$ cat src/rtl/smpl_test_ctrl.sv
`timescale 1ns/1ps
`default_nettype none
// ============================================================================
//  Module   : smpl_test_ctrl
//  Purpose  : Issues samples into a fixed-latency test pipeline, counts the
//             hits that come back per triangle, and queues one count record
//             per triangle in a small FIFO. Credits are tracked so that a
//             returning record always has a free FIFO slot.
//  Ports    : clk, rst (async, active-low)
//             cfg_en_i                      - enable sample acceptance
//             smp_valid_i/smp_last_i/smp_ready_o/smp_go_o - sample handshake
//             hit_i                         - hit result in the return slot
//             rec_valid_o/rec_ready_i       - record handshake
//             rec_cnt_o/rec_tid_o/rec_sat_o - record payload
//             state_o (IDLE=0, RUN=1, DRAIN=2), idle_o
//  Revision : 1.0 - initial release
// ============================================================================
module smpl_test_ctrl #(
    parameter int PIPE_DEPTH = 3,
    parameter int FIFO_DEPTH = 4,
    parameter int CNT_W      = 16,
    parameter int TID_W      = 8
) (
    input  logic             clk,
    input  logic             rst,
    input  logic             cfg_en_i,
    input  logic             smp_valid_i,
    input  logic             smp_last_i,
    output logic             smp_ready_o,
    output logic             smp_go_o,
    input  logic             hit_i,
    output logic             rec_valid_o,
    input  logic             rec_ready_i,
    output logic [CNT_W-1:0] rec_cnt_o,
    output logic [TID_W-1:0] rec_tid_o,
    output logic             rec_sat_o,
    output logic [1:0]       state_o,
    output logic             idle_o
);

    localparam int PTR_W  = (FIFO_DEPTH > 1) ? $clog2(FIFO_DEPTH) : 1;
    localparam int FCNT_W = $clog2(FIFO_DEPTH + 1);
    localparam int LIF_W  = $clog2(PIPE_DEPTH + 1);
    localparam int CRED_W = FCNT_W + LIF_W;

    localparam logic [1:0]        c_IDLE    = 2'd0;
    localparam logic [1:0]        c_RUN     = 2'd1;
    localparam logic [1:0]        c_DRAIN   = 2'd2;
    localparam logic [CNT_W-1:0]  c_CNT_MAX = '1;
    localparam logic [CRED_W-1:0] c_CREDITS = CRED_W'(FIFO_DEPTH);

    logic [1:0]            r_state;
    logic [1:0]            w_state_nxt;
    logic [PIPE_DEPTH-1:0] r_tag_v;
    logic [PIPE_DEPTH-1:0] r_tag_l;
    logic [CNT_W-1:0]      r_cnt;
    logic                  r_sat;
    logic [TID_W-1:0]      r_tid;

    logic [CNT_W-1:0]      r_mem_cnt [FIFO_DEPTH];
    logic [TID_W-1:0]      r_mem_tid [FIFO_DEPTH];
    logic                  r_mem_sat [FIFO_DEPTH];
    logic [PTR_W-1:0]      r_wr_ptr;
    logic [PTR_W-1:0]      r_rd_ptr;
    logic [FCNT_W-1:0]     r_fcount;

    logic                  w_ret_valid;
    logic                  w_ret_last;
    logic                  w_push;
    logic                  w_pop;
    logic                  w_blocked;
    logic [CNT_W-1:0]      w_cnt_nxt;
    logic                  w_sat_nxt;
    logic [LIF_W-1:0]      w_lif;
    logic [CRED_W-1:0]     w_credit;
    logic                  w_in_flight;

    // ------------------------------------------------------------------
    // Credit check: every last in flight will need a FIFO slot when it
    // returns, so it is charged against the FIFO before it is issued.
    // ------------------------------------------------------------------
    always_comb begin
        w_lif = '0;
        for (int i = 0; i < PIPE_DEPTH; i++) begin
            w_lif = w_lif + LIF_W'(r_tag_v[i] & r_tag_l[i]);
        end
    end

    assign w_credit    = CRED_W'(r_fcount) + CRED_W'(w_lif);
    assign w_in_flight = |r_tag_v;

    assign smp_ready_o = (r_state == c_RUN) && cfg_en_i && (w_credit < c_CREDITS);
    assign smp_go_o    = smp_valid_i & smp_ready_o;

    // Return slot is the oldest pipeline stage.
    assign w_ret_valid = r_tag_v[PIPE_DEPTH-1];
    assign w_ret_last  = r_tag_l[PIPE_DEPTH-1];

    // Saturating increment; a blocked increment sets the sticky flag.
    assign w_blocked = hit_i && (r_cnt == c_CNT_MAX);
    assign w_cnt_nxt = (hit_i && !w_blocked) ? (r_cnt + CNT_W'(1)) : r_cnt;
    assign w_sat_nxt = r_sat | w_blocked;

    assign w_push = w_ret_valid & w_ret_last;
    assign w_pop  = rec_valid_o & rec_ready_i;

    // ------------------------------------------------------------------
    // FSM
    // ------------------------------------------------------------------
    always_comb begin
        w_state_nxt = r_state;
        case (r_state)
            c_IDLE:  if (cfg_en_i) w_state_nxt = c_RUN;
            c_RUN:   if (!cfg_en_i) w_state_nxt = c_DRAIN;
            c_DRAIN: begin
                if (cfg_en_i) begin
                    w_state_nxt = c_RUN;
                end else if (!w_in_flight) begin
                    w_state_nxt = c_IDLE;
                end
            end
            default: w_state_nxt = c_IDLE;
        endcase
    end

    always_ff @(posedge clk or negedge rst) begin
        if (!rst) begin
            r_state <= c_IDLE;
        end else begin
            r_state <= w_state_nxt;
        end
    end

    // ------------------------------------------------------------------
    // Tag pipeline
    // ------------------------------------------------------------------
    always_ff @(posedge clk or negedge rst) begin
        if (!rst) begin
            r_tag_v <= '0;
            r_tag_l <= '0;
        end else begin
            r_tag_v[0] <= smp_go_o;
            r_tag_l[0] <= smp_last_i;
            for (int i = PIPE_DEPTH - 1; i > 0; i--) begin
                r_tag_v[i] <= r_tag_v[i-1];
                r_tag_l[i] <= r_tag_l[i-1];
            end
        end
    end

    // ------------------------------------------------------------------
    // Per-triangle hit counter. A partial count survives IDLE untouched.
    // ------------------------------------------------------------------
    always_ff @(posedge clk or negedge rst) begin
        if (!rst) begin
            r_cnt <= '0;
            r_sat <= 1'b0;
            r_tid <= '0;
        end else if (w_ret_valid) begin
            if (w_ret_last) begin
                r_cnt <= '0;
                r_sat <= 1'b0;
                r_tid <= r_tid + TID_W'(1);
            end else begin
                r_cnt <= w_cnt_nxt;
                r_sat <= w_sat_nxt;
            end
        end
    end

    // ------------------------------------------------------------------
    // Record FIFO (pointers wrap naturally: depth is a power of two)
    // ------------------------------------------------------------------
    always_ff @(posedge clk) begin
        if (w_push) begin
            r_mem_cnt[r_wr_ptr] <= w_cnt_nxt;
            r_mem_tid[r_wr_ptr] <= r_tid;
            r_mem_sat[r_wr_ptr] <= w_sat_nxt;
        end
    end

    always_ff @(posedge clk or negedge rst) begin
        if (!rst) begin
            r_wr_ptr <= '0;
            r_rd_ptr <= '0;
            r_fcount <= '0;
        end else begin
            if (w_push) r_wr_ptr <= r_wr_ptr + PTR_W'(1);
            if (w_pop)  r_rd_ptr <= r_rd_ptr + PTR_W'(1);
            case ({w_push, w_pop})
                2'b10:   r_fcount <= r_fcount + FCNT_W'(1);
                2'b01:   r_fcount <= r_fcount - FCNT_W'(1);
                default: r_fcount <= r_fcount;
            endcase
        end
    end

    // Payload is forced to zero when empty so reset/empty outputs are clean.
    assign rec_valid_o = (r_fcount != '0);
    assign rec_cnt_o   = rec_valid_o ? r_mem_cnt[r_rd_ptr] : '0;
    assign rec_tid_o   = rec_valid_o ? r_mem_tid[r_rd_ptr] : '0;
    assign rec_sat_o   = rec_valid_o ? r_mem_sat[r_rd_ptr] : 1'b0;

    assign state_o = r_state;
    assign idle_o  = !w_in_flight && (r_fcount == '0);

endmodule
`default_nettype wire

$ cat config.mk
export PLATFORM = ihp-sg13g2
export DESIGN_NAME = smpl_test_ctrl
export DESIGN_NICKNAME = d
export VERILOG_FILES = /design/src/rtl/smpl_test_ctrl.sv
export SDC_FILE = /design/constraint.sdc
export NUM_CORES = 1
export LEC_CHECK = 0
export ABC_AREA = 1
export BUFFER_PORTS_ARGS = -buffer_cell sg13g2_buf_2
export CORE_MARGIN = 25
export CORE_UTILIZATION = 30
export CTS_CLUSTER_SIZE = 4
export DETAILED_ROUTE_END_ITERATION = 6
export PLACE_DENSITY = 0.49
export RECOVER_POWER = 100
export SETUP_SLACK_MARGIN = 0.3
export SLEW_MARGIN = 5
export SYNTH_ARGS = -nofsm -noshare
export SYNTH_HDL_FRONTEND = slang
export SYNTH_SLANG_ARGS = --single-unit
$ cat constraint.sdc
create_clock -name clk -period 2.8 [get_ports clk]
set_clock_uncertainty 0.2 [all_clocks]
set_input_delay 0 -clock clk [delete_from_list [all_inputs] [get_ports clk]]
set_output_delay 0 -clock clk [all_outputs]
set_load 0.05 [all_outputs]
After elaboration in Yosys (flattened, before gate mapping)
Memory sizes are Yosys's and may differ from the RTL's.
Cells that the tools add are included.
- bits in writable memories: 100
- word-level logic and storage cells: 65
- output and inout bits: 31
- input port bits: 7
- flip-flop bits (word level): 40
- latch bits: 0
- memories kept: 3
- ROM bits: 0
- memories (memory ; depth ; bits a word ; read ports ; clocked after memory_dff ; wr ports ; RTL line ; RTL):
    r_mem_cnt ; 4 ; 16 ; 1 ; 0 ; 1 ; 60 ; logic [CNT_W-1:0] r_mem_cnt [FIFO_DEPTH];
    r_mem_tid ; 4 ; 8 ; 1 ; 0 ; 1 ; 61 ; logic [TID_W-1:0] r_mem_tid [FIFO_DEPTH];
    r_mem_sat ; 4 ; 1 ; 1 ; 0 ; 1 ; 62 ; logic r_mem_sat [FIFO_DEPTH];
- add/sub/neg operators: 9
- multiplexer cells: 14
- reduce and logical (&&, ||, !) cells: 14
- order comparisons: 1
- shift-type cells: 0
- divide/modulo/power cells: 0
- equal/unequal tests: 8
- $mul: 0
- bitwise gates (word level): 7
- operator list (operator ; number):
    16-bit 2-to-1 mux ; 3
    16-bit by 1-bit adder with 16-bit output, second input constant ; 1
    16-bit == test, second input constant ; 1
    8-bit by 1-bit adder with 8-bit output, second input constant ; 1
    2-bit 2-to-1 mux ; 4
    8-bit 2-to-1 mux ; 1
    1-bit bitwise AND ; 6
    2-bit one-hot mux with 3 select lines ; 1
    3-bit one-hot mux with 2 select lines ; 1
    1-bit logical AND ; 5
    2-bit by 1-bit adder with 2-bit output, second input constant ; 2
    3-bit by 2-bit adder with 4-bit output ; 1
    2-bit by 1-bit == test with 1-bit output, second input constant ; 2
    2-bit == test, second input constant ; 2
    4-bit by 3-bit < comparator with 1-bit output, second input constant ; 1
    1-bit 2-to-1 mux ; 4
    2-bit != test, second input constant ; 2
    3-bit by 1-bit adder with 3-bit output, second input constant ; 1
    3-bit logical NOT ; 1
    3-bit != test, second input constant ; 1
    3-bit AND reduction ; 1
    3-bit nonzero test ; 1
    3-bit OR reduction ; 1
    3-bit by 1-bit subtractor with 3-bit output, second input constant ; 1
    other kinds (7) ; 8

Longest topological paths before layout
Gate-level depths: netlist of run 1.
- depth after elaboration: 7
- gate-level depth with buffers: 11

Worst setup path after synthesis of run 1
Ideal clock, no wire load.
- path kind: register to register
- from: register r_tag_v[2]
- to: register r_tag_v[0]
- data required time: 2.419 ns
- arrival time: 1.280 ns
- stages on the path, launching flop included: 9
- setup slack: 1.140 ns
- cell sequence: dfrbpq_1 > buf_8 > nand2_2 > buf_2 > inv_1 > o21ai_1 > o21ai_1 > a21oi_1 > and2_1
- cells in the longest elaborated chain, start to end: 6
- RTL lines (item ; RTL line ; RTL):
    from (decl) ; 54 ; logic [PIPE_DEPTH-1:0] r_tag_v;
    from (signal, indexed assignment) ; 145 ; r_tag_v[i] <= r_tag_v[i-1];
    1-bit bitwise AND ; 85 ; w_lif = w_lif + LIF_W'(r_tag_v[i] & r_tag_l[i]);
    2-bit by 1-bit adder with 2-bit output ; 85 ;
    3-bit by 2-bit adder with 4-bit output ; 89 ; assign w_credit = CRED_W'(r_fcount) + CRED_W'(w_lif);
    4-bit by 3-bit < comparator with 1-bit output ; 92 ; assign smp_ready_o = (r_state == c_RUN) && cfg_en_i && (w_credit < c_CREDITS);
    1-bit logical AND ; 92 ;
    via smp_ready_o ; 29 ; output logic smp_ready_o,
    1-bit bitwise AND ; 93 ; assign smp_go_o = smp_valid_i & smp_ready_o;
    via smp_go_o ; 30 ; output logic smp_go_o,
The timed path passes the listed nets, and every way through them passes these cells.
A chain may end at the register's enable or synchronous reset.

Worst setup path after layout of run 1
- from: register r_rd_ptr[0]
- to: output port rec_cnt_o[6]
- cells in the longest elaborated chain, start to end: 2
- RTL lines (item ; RTL line ; RTL):
    from (decl) ; 64 ; logic [PTR_W-1:0] r_rd_ptr;
    from (signal assigned) ; 189 ; if (w_pop) r_rd_ptr <= r_rd_ptr + PTR_W'(1);
    memory 4 x 16 bit ; -- ;
    16-bit 2-to-1 mux ; 200 ; assign rec_cnt_o = rec_valid_o ? r_mem_cnt[r_rd_ptr] : '0;
    to (decl) ; 34 ; output logic [CNT_W-1:0] rec_cnt_o,
No other way between the ends.

==> results of run 1 <==
-- registers in the layout, summed over array words and instances, names as in the netlist --
name       count
r_rd_ptr       2
r_fcount       3
r_tag_v        3
r_cnt         16
r_tid          8
r_sat          1
r_tag_l        3
state_o        2
r_wr_ptr       2
r_mem_cnt     64
r_mem_sat      4
r_mem_tid     32
-- power by group through the flow --
stage / sequential (mW) / combinational (mW) / clock (mW)
after global placement: 3.57 / 2.03 / 0
final: 3.55 / 1.92 / 2.45
after global routing: 3.60 / 2.16 / 2.58
after detailed placement: 3.58 / 2.03 / 0
after floorplan: 3.50 / 1.46 / 0
after CTS: 3.56 / 2.05 / 2.48
-- cell type report --
| type | instances | area, um^2 |
|---|---|---|
| Tie cell | 100 | 726 |
| Fill cell | 2546 | 24500 |
| Clock buffer | 49 | 1500 |
| Multi-Input combinational cell | 492 | 4340 |
| Clock inverter | 12 | 65.3 |
| Sequential cell | 140 | 6860 |
| Inverter | 78 | 426 |
| Timing Repair Buffer | 111 | 905 |
-- per-stage QoR --
stage	util	instance area, um^2
6_report	0.377	14800
5_1_grt	0.377	14800
4_1_cts	0.379	14900
3_5_place_dp	0.335	13200
3_3_place_gp	0.335	13200
2_1_floorplan	-	12800
-- cell usage in the layout, fill, tap and decap left out, drive strengths merged --
cell           n
tiehi        100
nor2          71
nor3           8
a21oi        124
nand3         53
a21o           1
o21ai         82
nand2b        32
nand2         87
a22oi          1
dfrbpq       140
nand3b         2
inv           90
nor2b          5
and2           3
mux2           3
dlygate4sd3   10
xnor2         17
xor2           3
buf          150
-- critical path: stages (launching register included) --
cell and delay (ns):
dfrbpq_1 0.24, inv_1 0.18, buf_1 0.22, buf_1 0.19, buf_1 0.19, a21oi_1 0.10, o21ai_1 0.07, a21oi_1 0.10
buf_1 0.20
-- worst max path at each step --
stage	end	cells after the start	from
after global placement	r_mem_cnt[2][8]	6	r_tag_v[2]
after detailed placement	r_mem_cnt[2][7]	6	r_tag_v[2]
final	rec_cnt_o[6]	8	r_rd_ptr[0]
after floorplan	r_tag_v[0]	8	r_tag_v[2]
after global routing	rec_cnt_o[6]	8	r_rd_ptr[0]
after CTS	rec_tid_o[3]	7	r_fcount[0]
-- routing by layer --
metal,share of wire,vias up
Metal5,0,-
Metal4,0.0025,0
Metal3,0.49,16
Metal2,0.51,2365
Metal1,-,2939
-- cell families after synthesis --
| family | synth area share |
|---|---|
| muxes | 0.00450 |
| DFF | 0.568 |
| xor gates and xnor gates | 0.0240 |
| AOI/OAI and AO/OA | 0.157 |
| buffers and inverters | 0.0697 |
| other | 0.000601 |
| and+or+nand+nor | 0.177 |
==> run metrics, run 1 <==
Post-Syn Area per Cell=15.9 um^2; clock buffer depth=3; diode count=0; worst setup path class=reg -> out; H-tree depth=5; outcome=finished, violations left; routed wl Metal3=11000 um; setup TNS=0 ns; Max Clock Freq=489 MHz; worst-skew pair later-pin latency=0.37 ns; nets@finish=979; Layout Cells excl Fill=982; Max-slew headroom=0.752; final wirelength=22700 um; flops & latches, synth=140; worst-path fanout max=8; total gr overflow=0; setup ws final=0.754 ns; Tcrit/Tclk final=0.731; WL/cell=23.1 um; GRT Metal2 Usage=0.114; Synth top area share=0.568; final hold violations=0; clk sinks=140; Ports=38; switching share of power=0.291; Cell variety after synth=27; Flop pwr share=0.449; vias in the first global route=5660; Power Internal=5.60 mW; failing checks=fanout limit; Residual DRC=0; Detail Route Antenna Nets=0; Mapped Cells=759; worst endpoint required time=2.60 ns; Post-DP HPWL=17000 um; initial antenna violation count=0; Worst R2R Start=r_tag_v[2]; clock root buffer=buf_8; share of total power in the clock network=0.309; # Post-CTS Setup Buffers=0; fin crit period=2.05 ns; max-fanout violation count=1; Num CTS Buffers=49; Top Usage Layer GRT=Metal2; worst min-delay path startpoint=r_tag_l[0]; RSZ-0062 raised after global routing=false; Top FF cell, synth=dfrbpq_1; part of the power in combinational logic=0.242; endpoint type of the worst setup path=output port; net switching power=2.31 mW; max-cap violation count=0; peak supply drop=5.20 mV; Vias=5320; DR WL Metal4=56 um; Crit Reg-Reg Endpoint=r_mem_cnt[2][6]; chip height=251 um; synthesized cell area=12100 um^2; Starting DRT DRC Count=193; Worst Hold Class=reg -> reg; R2R setup slack=0.97 ns; register area share after synthesis=0.568; hold slack=0.00484 ns; P&R area growth vs syn=22.7%; count leader, synth=dfrbpq_1; Well-Tap Cells=0; I/O Buffers=37; Final GP Congestion=0.498; cts repair resizes=0; top post-synthesis cells by area=dfrbpq_1, a21oi_1, o21ai_1, nand2_1, nor2_1; core area=39300 um^2; gr usage total=0.0501; vias per cell=5.42; total power=7.91 mW; Leakage=1600 nW; row count=52; die width=251 um; share of cells above drive strength 1=0.0591; Metal3 Track Usage GR=0.0882; first-pass GRT wire length=36200 um; pre-CTS WS=0.994 ns; endpoints failing setup=0; Final Max Tran Viols=0; Metal4 Use GR=0; Cell Pwr Density=534 nW/um^2; crit path launch type=register; worst-margin pin slew=0.623 ns; Worst-path clk slew=0.03 ns; yosys warns=1; Worst Hold End=r_tag_l[1]; Placed Cells=911; Initial Util=0.307; top cells by count, synth=dfrbpq_1, a21oi_1, o21ai_1; FF-to-FF path depth=6; Critical Path AT=1.85 ns; first-pass iteration count of the detailed router=4; hold path depth=0; Total Die Area=62800 um^2; CTS tree=built; Metal2 wire length=11600 um; Yosys top cell by area=dfrbpq_1; # hold bufs at CTS=9; largest net degree at the start of global routing=17
Note: power is estimated with default switching activity, not from simulation.
==> run 2: changes to the inputs <==
Settings changed: ABC_AREA 1 to 0, PLACE_DENSITY 0.49 to 0.5.
Clock period 2.8 ns to 1.7 ns, I/O delays scaled along.
==> run 2 against run 1 <==
The flow still finishes with violations (fanout limit). Cell area up 16%. Area after synthesis grew 8.5%. Power increased by 70%. Sequential cell count unchanged. Sequential share of layout area down 6.1 points. Synthesized cell count fell by 11%. Die area grew 6.8%. Critical path depth shrank 2. Clock power is 64% higher. Sequential power grew 67%. Critical path type is now reg -> reg. Critical endpoint is now r_mem_tid[3][4].
==> run metrics, run 2 <==
outcome=finished, violations left; failing checks=fanout limit; die width=259 um; Residual DRC=0; vias per cell=5.74; part of the power in combinational logic=0.260; net switching power=3.15 mW; clock buffer depth=3; I/O Buffers=37; top post-synthesis cells by area=dfrbpq_1, mux2_1, mux4_1, o21ai_1, nand2_1; diode count=0; Well-Tap Cells=0; first-pass GRT wire length=40100 um; flops & latches, synth=140; Leakage=1700 nW; Post-Syn Area per Cell=19.5 um^2; top cells by count, synth=dfrbpq_1, mux2_1, nand2_1; endpoints failing setup=0; count leader, synth=dfrbpq_1; register area share after synthesis=0.523; Critical Path AT=1.57 ns; worst-margin pin slew=0.250 ns; max-fanout violation count=1; Cell Pwr Density=783 nW/um^2; RSZ-0062 raised after global routing=true; yosys warns=1; endpoint type of the worst setup path=register; Num CTS Buffers=49; Worst Setup SP=r_tag_v[2]; Starting DRT DRC Count=264; H-tree depth=5; Top FF cell, synth=dfrbpq_1; max-cap violation count=0; crit path launch type=register; share of cells above drive strength 1=0.165; gr usage total=0.0523; chip height=259 um; Cell variety after synth=33; fin crit period=1.51 ns; switching share of power=0.235; Post-DP HPWL=18800 um; Worst-path clk slew=0.02 ns; Layout Cells excl Fill=964; worst-skew pair later-pin latency=0.37 ns; Mapped Cells=673; row count=54; Final Max Tran Viols=0; fill cell count=2627; share of total power in the clock network=0.300; Initial Util=0.308; Worst R2R Start=r_tag_v[2]; Total Die Area=67100 um^2; Flop pwr share=0.440; P&R area growth vs syn=30.8%; Worst Hold Class=reg -> reg; Final GP Congestion=0.453; Ports=38; largest net degree at the start of global routing=17; vias in the first global route=5888; final wirelength=26200 um; commonest non-fill, non-tap cells in the layout=dfrbpq_1, buf_1, tiehi, mux2_1, buf_8; biggest regs=r_mem_cnt x64, r_mem_tid x32, r_cnt x16; initial antenna violation count=0; pre-CTS WS=0.151 ns; worst min-delay path startpoint=r_tag_l[1]; Max-slew headroom=0.900; Detail Route Antenna Nets=0; Vias=5532; peak supply drop=23.2 mV; final hold violations=0; clk sinks=140; number of flip-flops under the largest register name=64; multi-input logic area=5530 um^2; worst setup path class=reg -> reg; Max Clock Freq=661 MHz; Synth top area share=0.523; nets@finish=961; synthesized cell area=13100 um^2; setup TNS=0 ns; CTS tree=built; Power Internal=10.3 mW; worst-path fanout max=8; core area=42500 um^2; total gr overflow=0; Placed Cells=834; worst endpoint required time=1.76 ns; most common cell after layout, fill and taps aside=dfrbpq_1; clock root buffer=buf_8; first-pass iteration count of the detailed router=4; Layout Utilization=0.403; Reg with most FFs=r_mem_cnt; WL/cell=27.2 um; Yosys top cell by area=dfrbpq_1; Tcrit/Tclk final=0.890; register area=6880 um^2; setup ws final=0.186 ns
[run 2: cell count changes after synthesis, moves of 23 or more]
cell	delta
a21oi_1	-104
and2_1	+29
inv_1	-53
mux2_1	+60
mux4_1	+25
nand2_1	-23
nand2b_1	-29
nor2_1	-29
o21ai_1	-32
[run 2: final timing paths]
check	to	slack, ns	cells after the start
min in group asynchronous	r_cnt[4]	0.12	2
max in group asynchronous	r_tag_l[0]	0.67	4
worst min-delay path	r_tag_l[2]	0.0004	0
worst max-delay path	r_mem_tid[3][4]	0.19	6
worst min register to register	r_tag_l[2]	0.0004	0
worst max register to register	r_mem_tid[3][4]	0.19	6
[run 2: routing by layer]
metal / global-route usage / up-vias / routed length [um]
Metal4: 0 / 0 / 342
Metal3: 0.0917 / 61 / 12300
Metal5: 0 / - / 0
Metal2: 0.120 / 2472 / 13500
Metal1: - / 2999 / -
[run 2: final cells by class]
class,instances,share of cell area
multi-input combinational,438,0.323
timing repair buffer,202,0.134
clock inverter,12,0.00381
tie,100,0.0423
clock buffer,49,0.0877
inverter,23,0.00751
sequential,140,0.402
[run 2: power groups by stage]
| stage | combinational, mW | sequential [mW] | clock, mW |
|---|---|---|---|
| CTS | 3.49 | 5.91 | 4.07 |
| global route | 3.77 | 5.99 | 4.24 |
| detailed placement | 3.01 | 5.96 | 0 |
| global placement | 3.00 | 5.96 | 0 |
| finish | 3.49 | 5.92 | 4.03 |
| floorplan | 2.29 | 5.77 | 0 |
[run 2: logic make-up (layout without fill, tap and decap cells)]
kind of cell	Yosys count	in the layout	synth area share
and+or+nand+nor	249	249	0.176
DFF	140	140	0.523
buffers and inverters	94	286	0.0598
muxes	88	88	0.160
AOI/OAI and AO/OA	87	87	0.0650
xor gates and xnor gates	14	14	0.0155
other	1	100	0.000554
[run 2: per-stage QoR]
stage / cell area (um^2) / total power, mW / hold WS, ns
after global routing: 17100 / 14.0 / 0.00606
after global placement: 14400 / 8.96 / -0.107
after detailed placement: 14400 / 8.97 / -0.106
final: 17100 / 13.4 / 0.000406
after floorplan: 13800 / 8.05 / -0.168
after CTS: 16800 / 13.5 / 0.00182
[run 2: critical path: stages, from the launching register on]
cell	delay, ns
dfrbpq_1	0.25
buf_1	0.11
buf_4	0.11
nand4_1	0.15
buf_1	0.19
buf_1	0.23
mux2_1	0.17
[run 2: timing repair]
action                                  CTS  global route
endpoints found under the setup margin  133           121
hold endpoints to repair                 79             0
gates resized for setup                  81            84
setup buffers                            25            36
hold buffers                              8             0
pin swaps                                24            36
==> run 3: changes to the inputs <==
Settings changed: CORE_MARGIN 25 to unset, PLACE_DENSITY 0.5 to unset, SETUP_SLACK_MARGIN 0.3 to unset.
==> run 3 against run 2 <==
The run still ends with fanout limit unresolved. Cell area decreased by 6.9%. Routed wire length fell by 8.9%. Maximum frequency fell by 4.1%. Largest cell class unchanged.
==> run metrics, run 3 (synthesis results as in run 2) <==
Ports=38; final wirelength=23900 um; Detail Route Antenna Nets=0; number of flip-flops under the largest register name=64; die width=244 um; share of cells above drive strength 1=0.107; FF-to-FF path depth=5; row count=54; max-cap violation count=0; initial antenna violation count=0; H-tree depth=5; worst setup path class=reg -> reg; Max-slew headroom=0.851; Reg with most FFs=r_mem_cnt; diode count=0; Critical Path AT=1.61 ns; Initial Util=0.308; crit-path max cell delay=0.31 ns; WL/cell=26.4 um; largest net degree at the start of global routing=17; commonest non-fill, non-tap cells in the layout=dfrbpq_1, tiehi, buf_1, mux2_1, nand2_1; clk sinks=140; Residual DRC=0; vias in the first global route=5702; Num CTS Buffers=49; Slowest cell on crit path=and4_1; failing checks=fanout limit; critical path's most frequent cell=and4_1; fill cell count=2637; core area=42500 um^2; multi-input logic area=5470 um^2; Crit Reg-Reg Endpoint=r_cnt[0]; hold path depth=0; chip height=244 um; Vias=5358; clock root buffer=buf_8; worst-path fanout max=8; Starting DRT DRC Count=332; Placed Cells=835; Final Max Tran Viols=0; max-fanout violation count=1; most common cell after layout, fill and taps aside=dfrbpq_1; Post-Place Cell Area=14300 um^2; Total Die Area=59600 um^2; Post-Layout Inst Area=16000 um^2; worst-skew pair later-pin latency=0.38 ns; nets@finish=902; Leakage=1760 nW; Max Clock Freq=634 MHz; Worst Hold Class=reg -> reg; Layout Cells excl Fill=905; Worst R2R Start=r_cnt[3]; outcome=finished, violations left; clock buffer depth=3; Worst-path clk slew=0.03 ns; I/O Buffers=37; # Post-CTS Setup Buffers=0; fin crit period=1.58 ns; Worst Hold End=r_tag_l[2]; first-pass iteration count of the detailed router=4; gr usage total=0.0547; endpoint type of the worst setup path=register; first-pass GRT wire length=37400 um; Post-DP HPWL=17500 um; endpoints failing setup=0; Final GP Congestion=0.450; register area=6860 um^2; CTS tree=built; biggest regs=r_mem_cnt x64, r_mem_tid x32, r_cnt x16; worst endpoint required time=1.74 ns; final hold violations=0; Cell Pwr Density=799 nW/um^2; total gr overflow=0; peak supply drop=7.84 mV; CP Cell Sequence=and4_1 > nand4_1 > buf_1 > and4_1 > nor3_1; R2R setup slack=0.12 ns; worst-margin pin slew=0.373 ns; Tcrit/Tclk final=0.928; P&R area growth vs syn=21.8%; Well-Tap Cells=0; crit path launch type=register; vias per cell=5.92; worst min-delay path startpoint=r_tag_l[1]; total power=12.8 mW
==> run 3: where the power goes <==
group	switching (mW)	internal (mW)	total (mW)
combinational	1.42	1.38	2.79
clock	1.21	2.81	4.02
sequential	0.381	5.56	5.94
total	3.01	9.74	12.8
==> run 3: worst max-delay path: cells and delay by family (launching register included) <==
| kind | cells | cell delay, ns |
|---|---|---|
| buffers and inverters | 1 | 0.20 |
| DFF | 1 | 0.23 |
| and+or+nand+nor | 4 | 0.81 |
==> run 3: worst max path at each step <==
stage	startpoint	endpoint	slack [ns]	cells past startpoint
global route	r_cnt[7]	r_mem_cnt[1][5]	-0.00001	6
floorplan	r_cnt[8]	r_cnt[14]	0.24	6
CTS	r_fcount[2]	rec_cnt_o[9]	0.01	4
global placement	r_cnt[3]	r_mem_cnt[2][2]	0.17	4
detailed placement	r_cnt[6]	r_mem_sat[0]	0.15	5
finish	r_cnt[3]	r_cnt[0]	0.12	5
==> run 3: routing by layer <==
layer	vias to the layer above	track usage	wire, um
Metal1	2871	-	-
Metal2	2393	0.136	13200
Metal3	90	0.0867	10200
Metal4	4	0.000292	484
Metal5	-	0	9
==> run 3: through the flow <==
step | setup WS (ns) | setup TNS, ns | hold WS, ns | utilization
6_report | 0.123 | 0 | 0.00685 | 0.375
2_1_floorplan | 0.238 | 0 | -0.168 | -
5_1_grt | -0.00000966 | -0.00000966 | 0.0141 | 0.375
4_1_cts | 0.0108 | 0 | 0.00760 | 0.376
3_5_place_dp | 0.147 | 0 | -0.103 | 0.336
3_3_place_gp | 0.171 | 0 | -0.0966 | 0.336
==> run 3: layout make-up <==
class,count,share of cell area
sequential,140,0.430
multi-input combinational,438,0.343
clock buffer,49,0.0942
timing repair buffer,143,0.0757
tie,100,0.0455
inverter,23,0.00784
clock inverter,12,0.00409
==> run 3: repair_timing <==
item | 4_1_cts | 5_1_grt
hold buffers | 9 | 0
setup endpoints to repair | 0 | 35
endpoints found under the hold margin | 52 | 0
gates resized for setup | 0 | 8
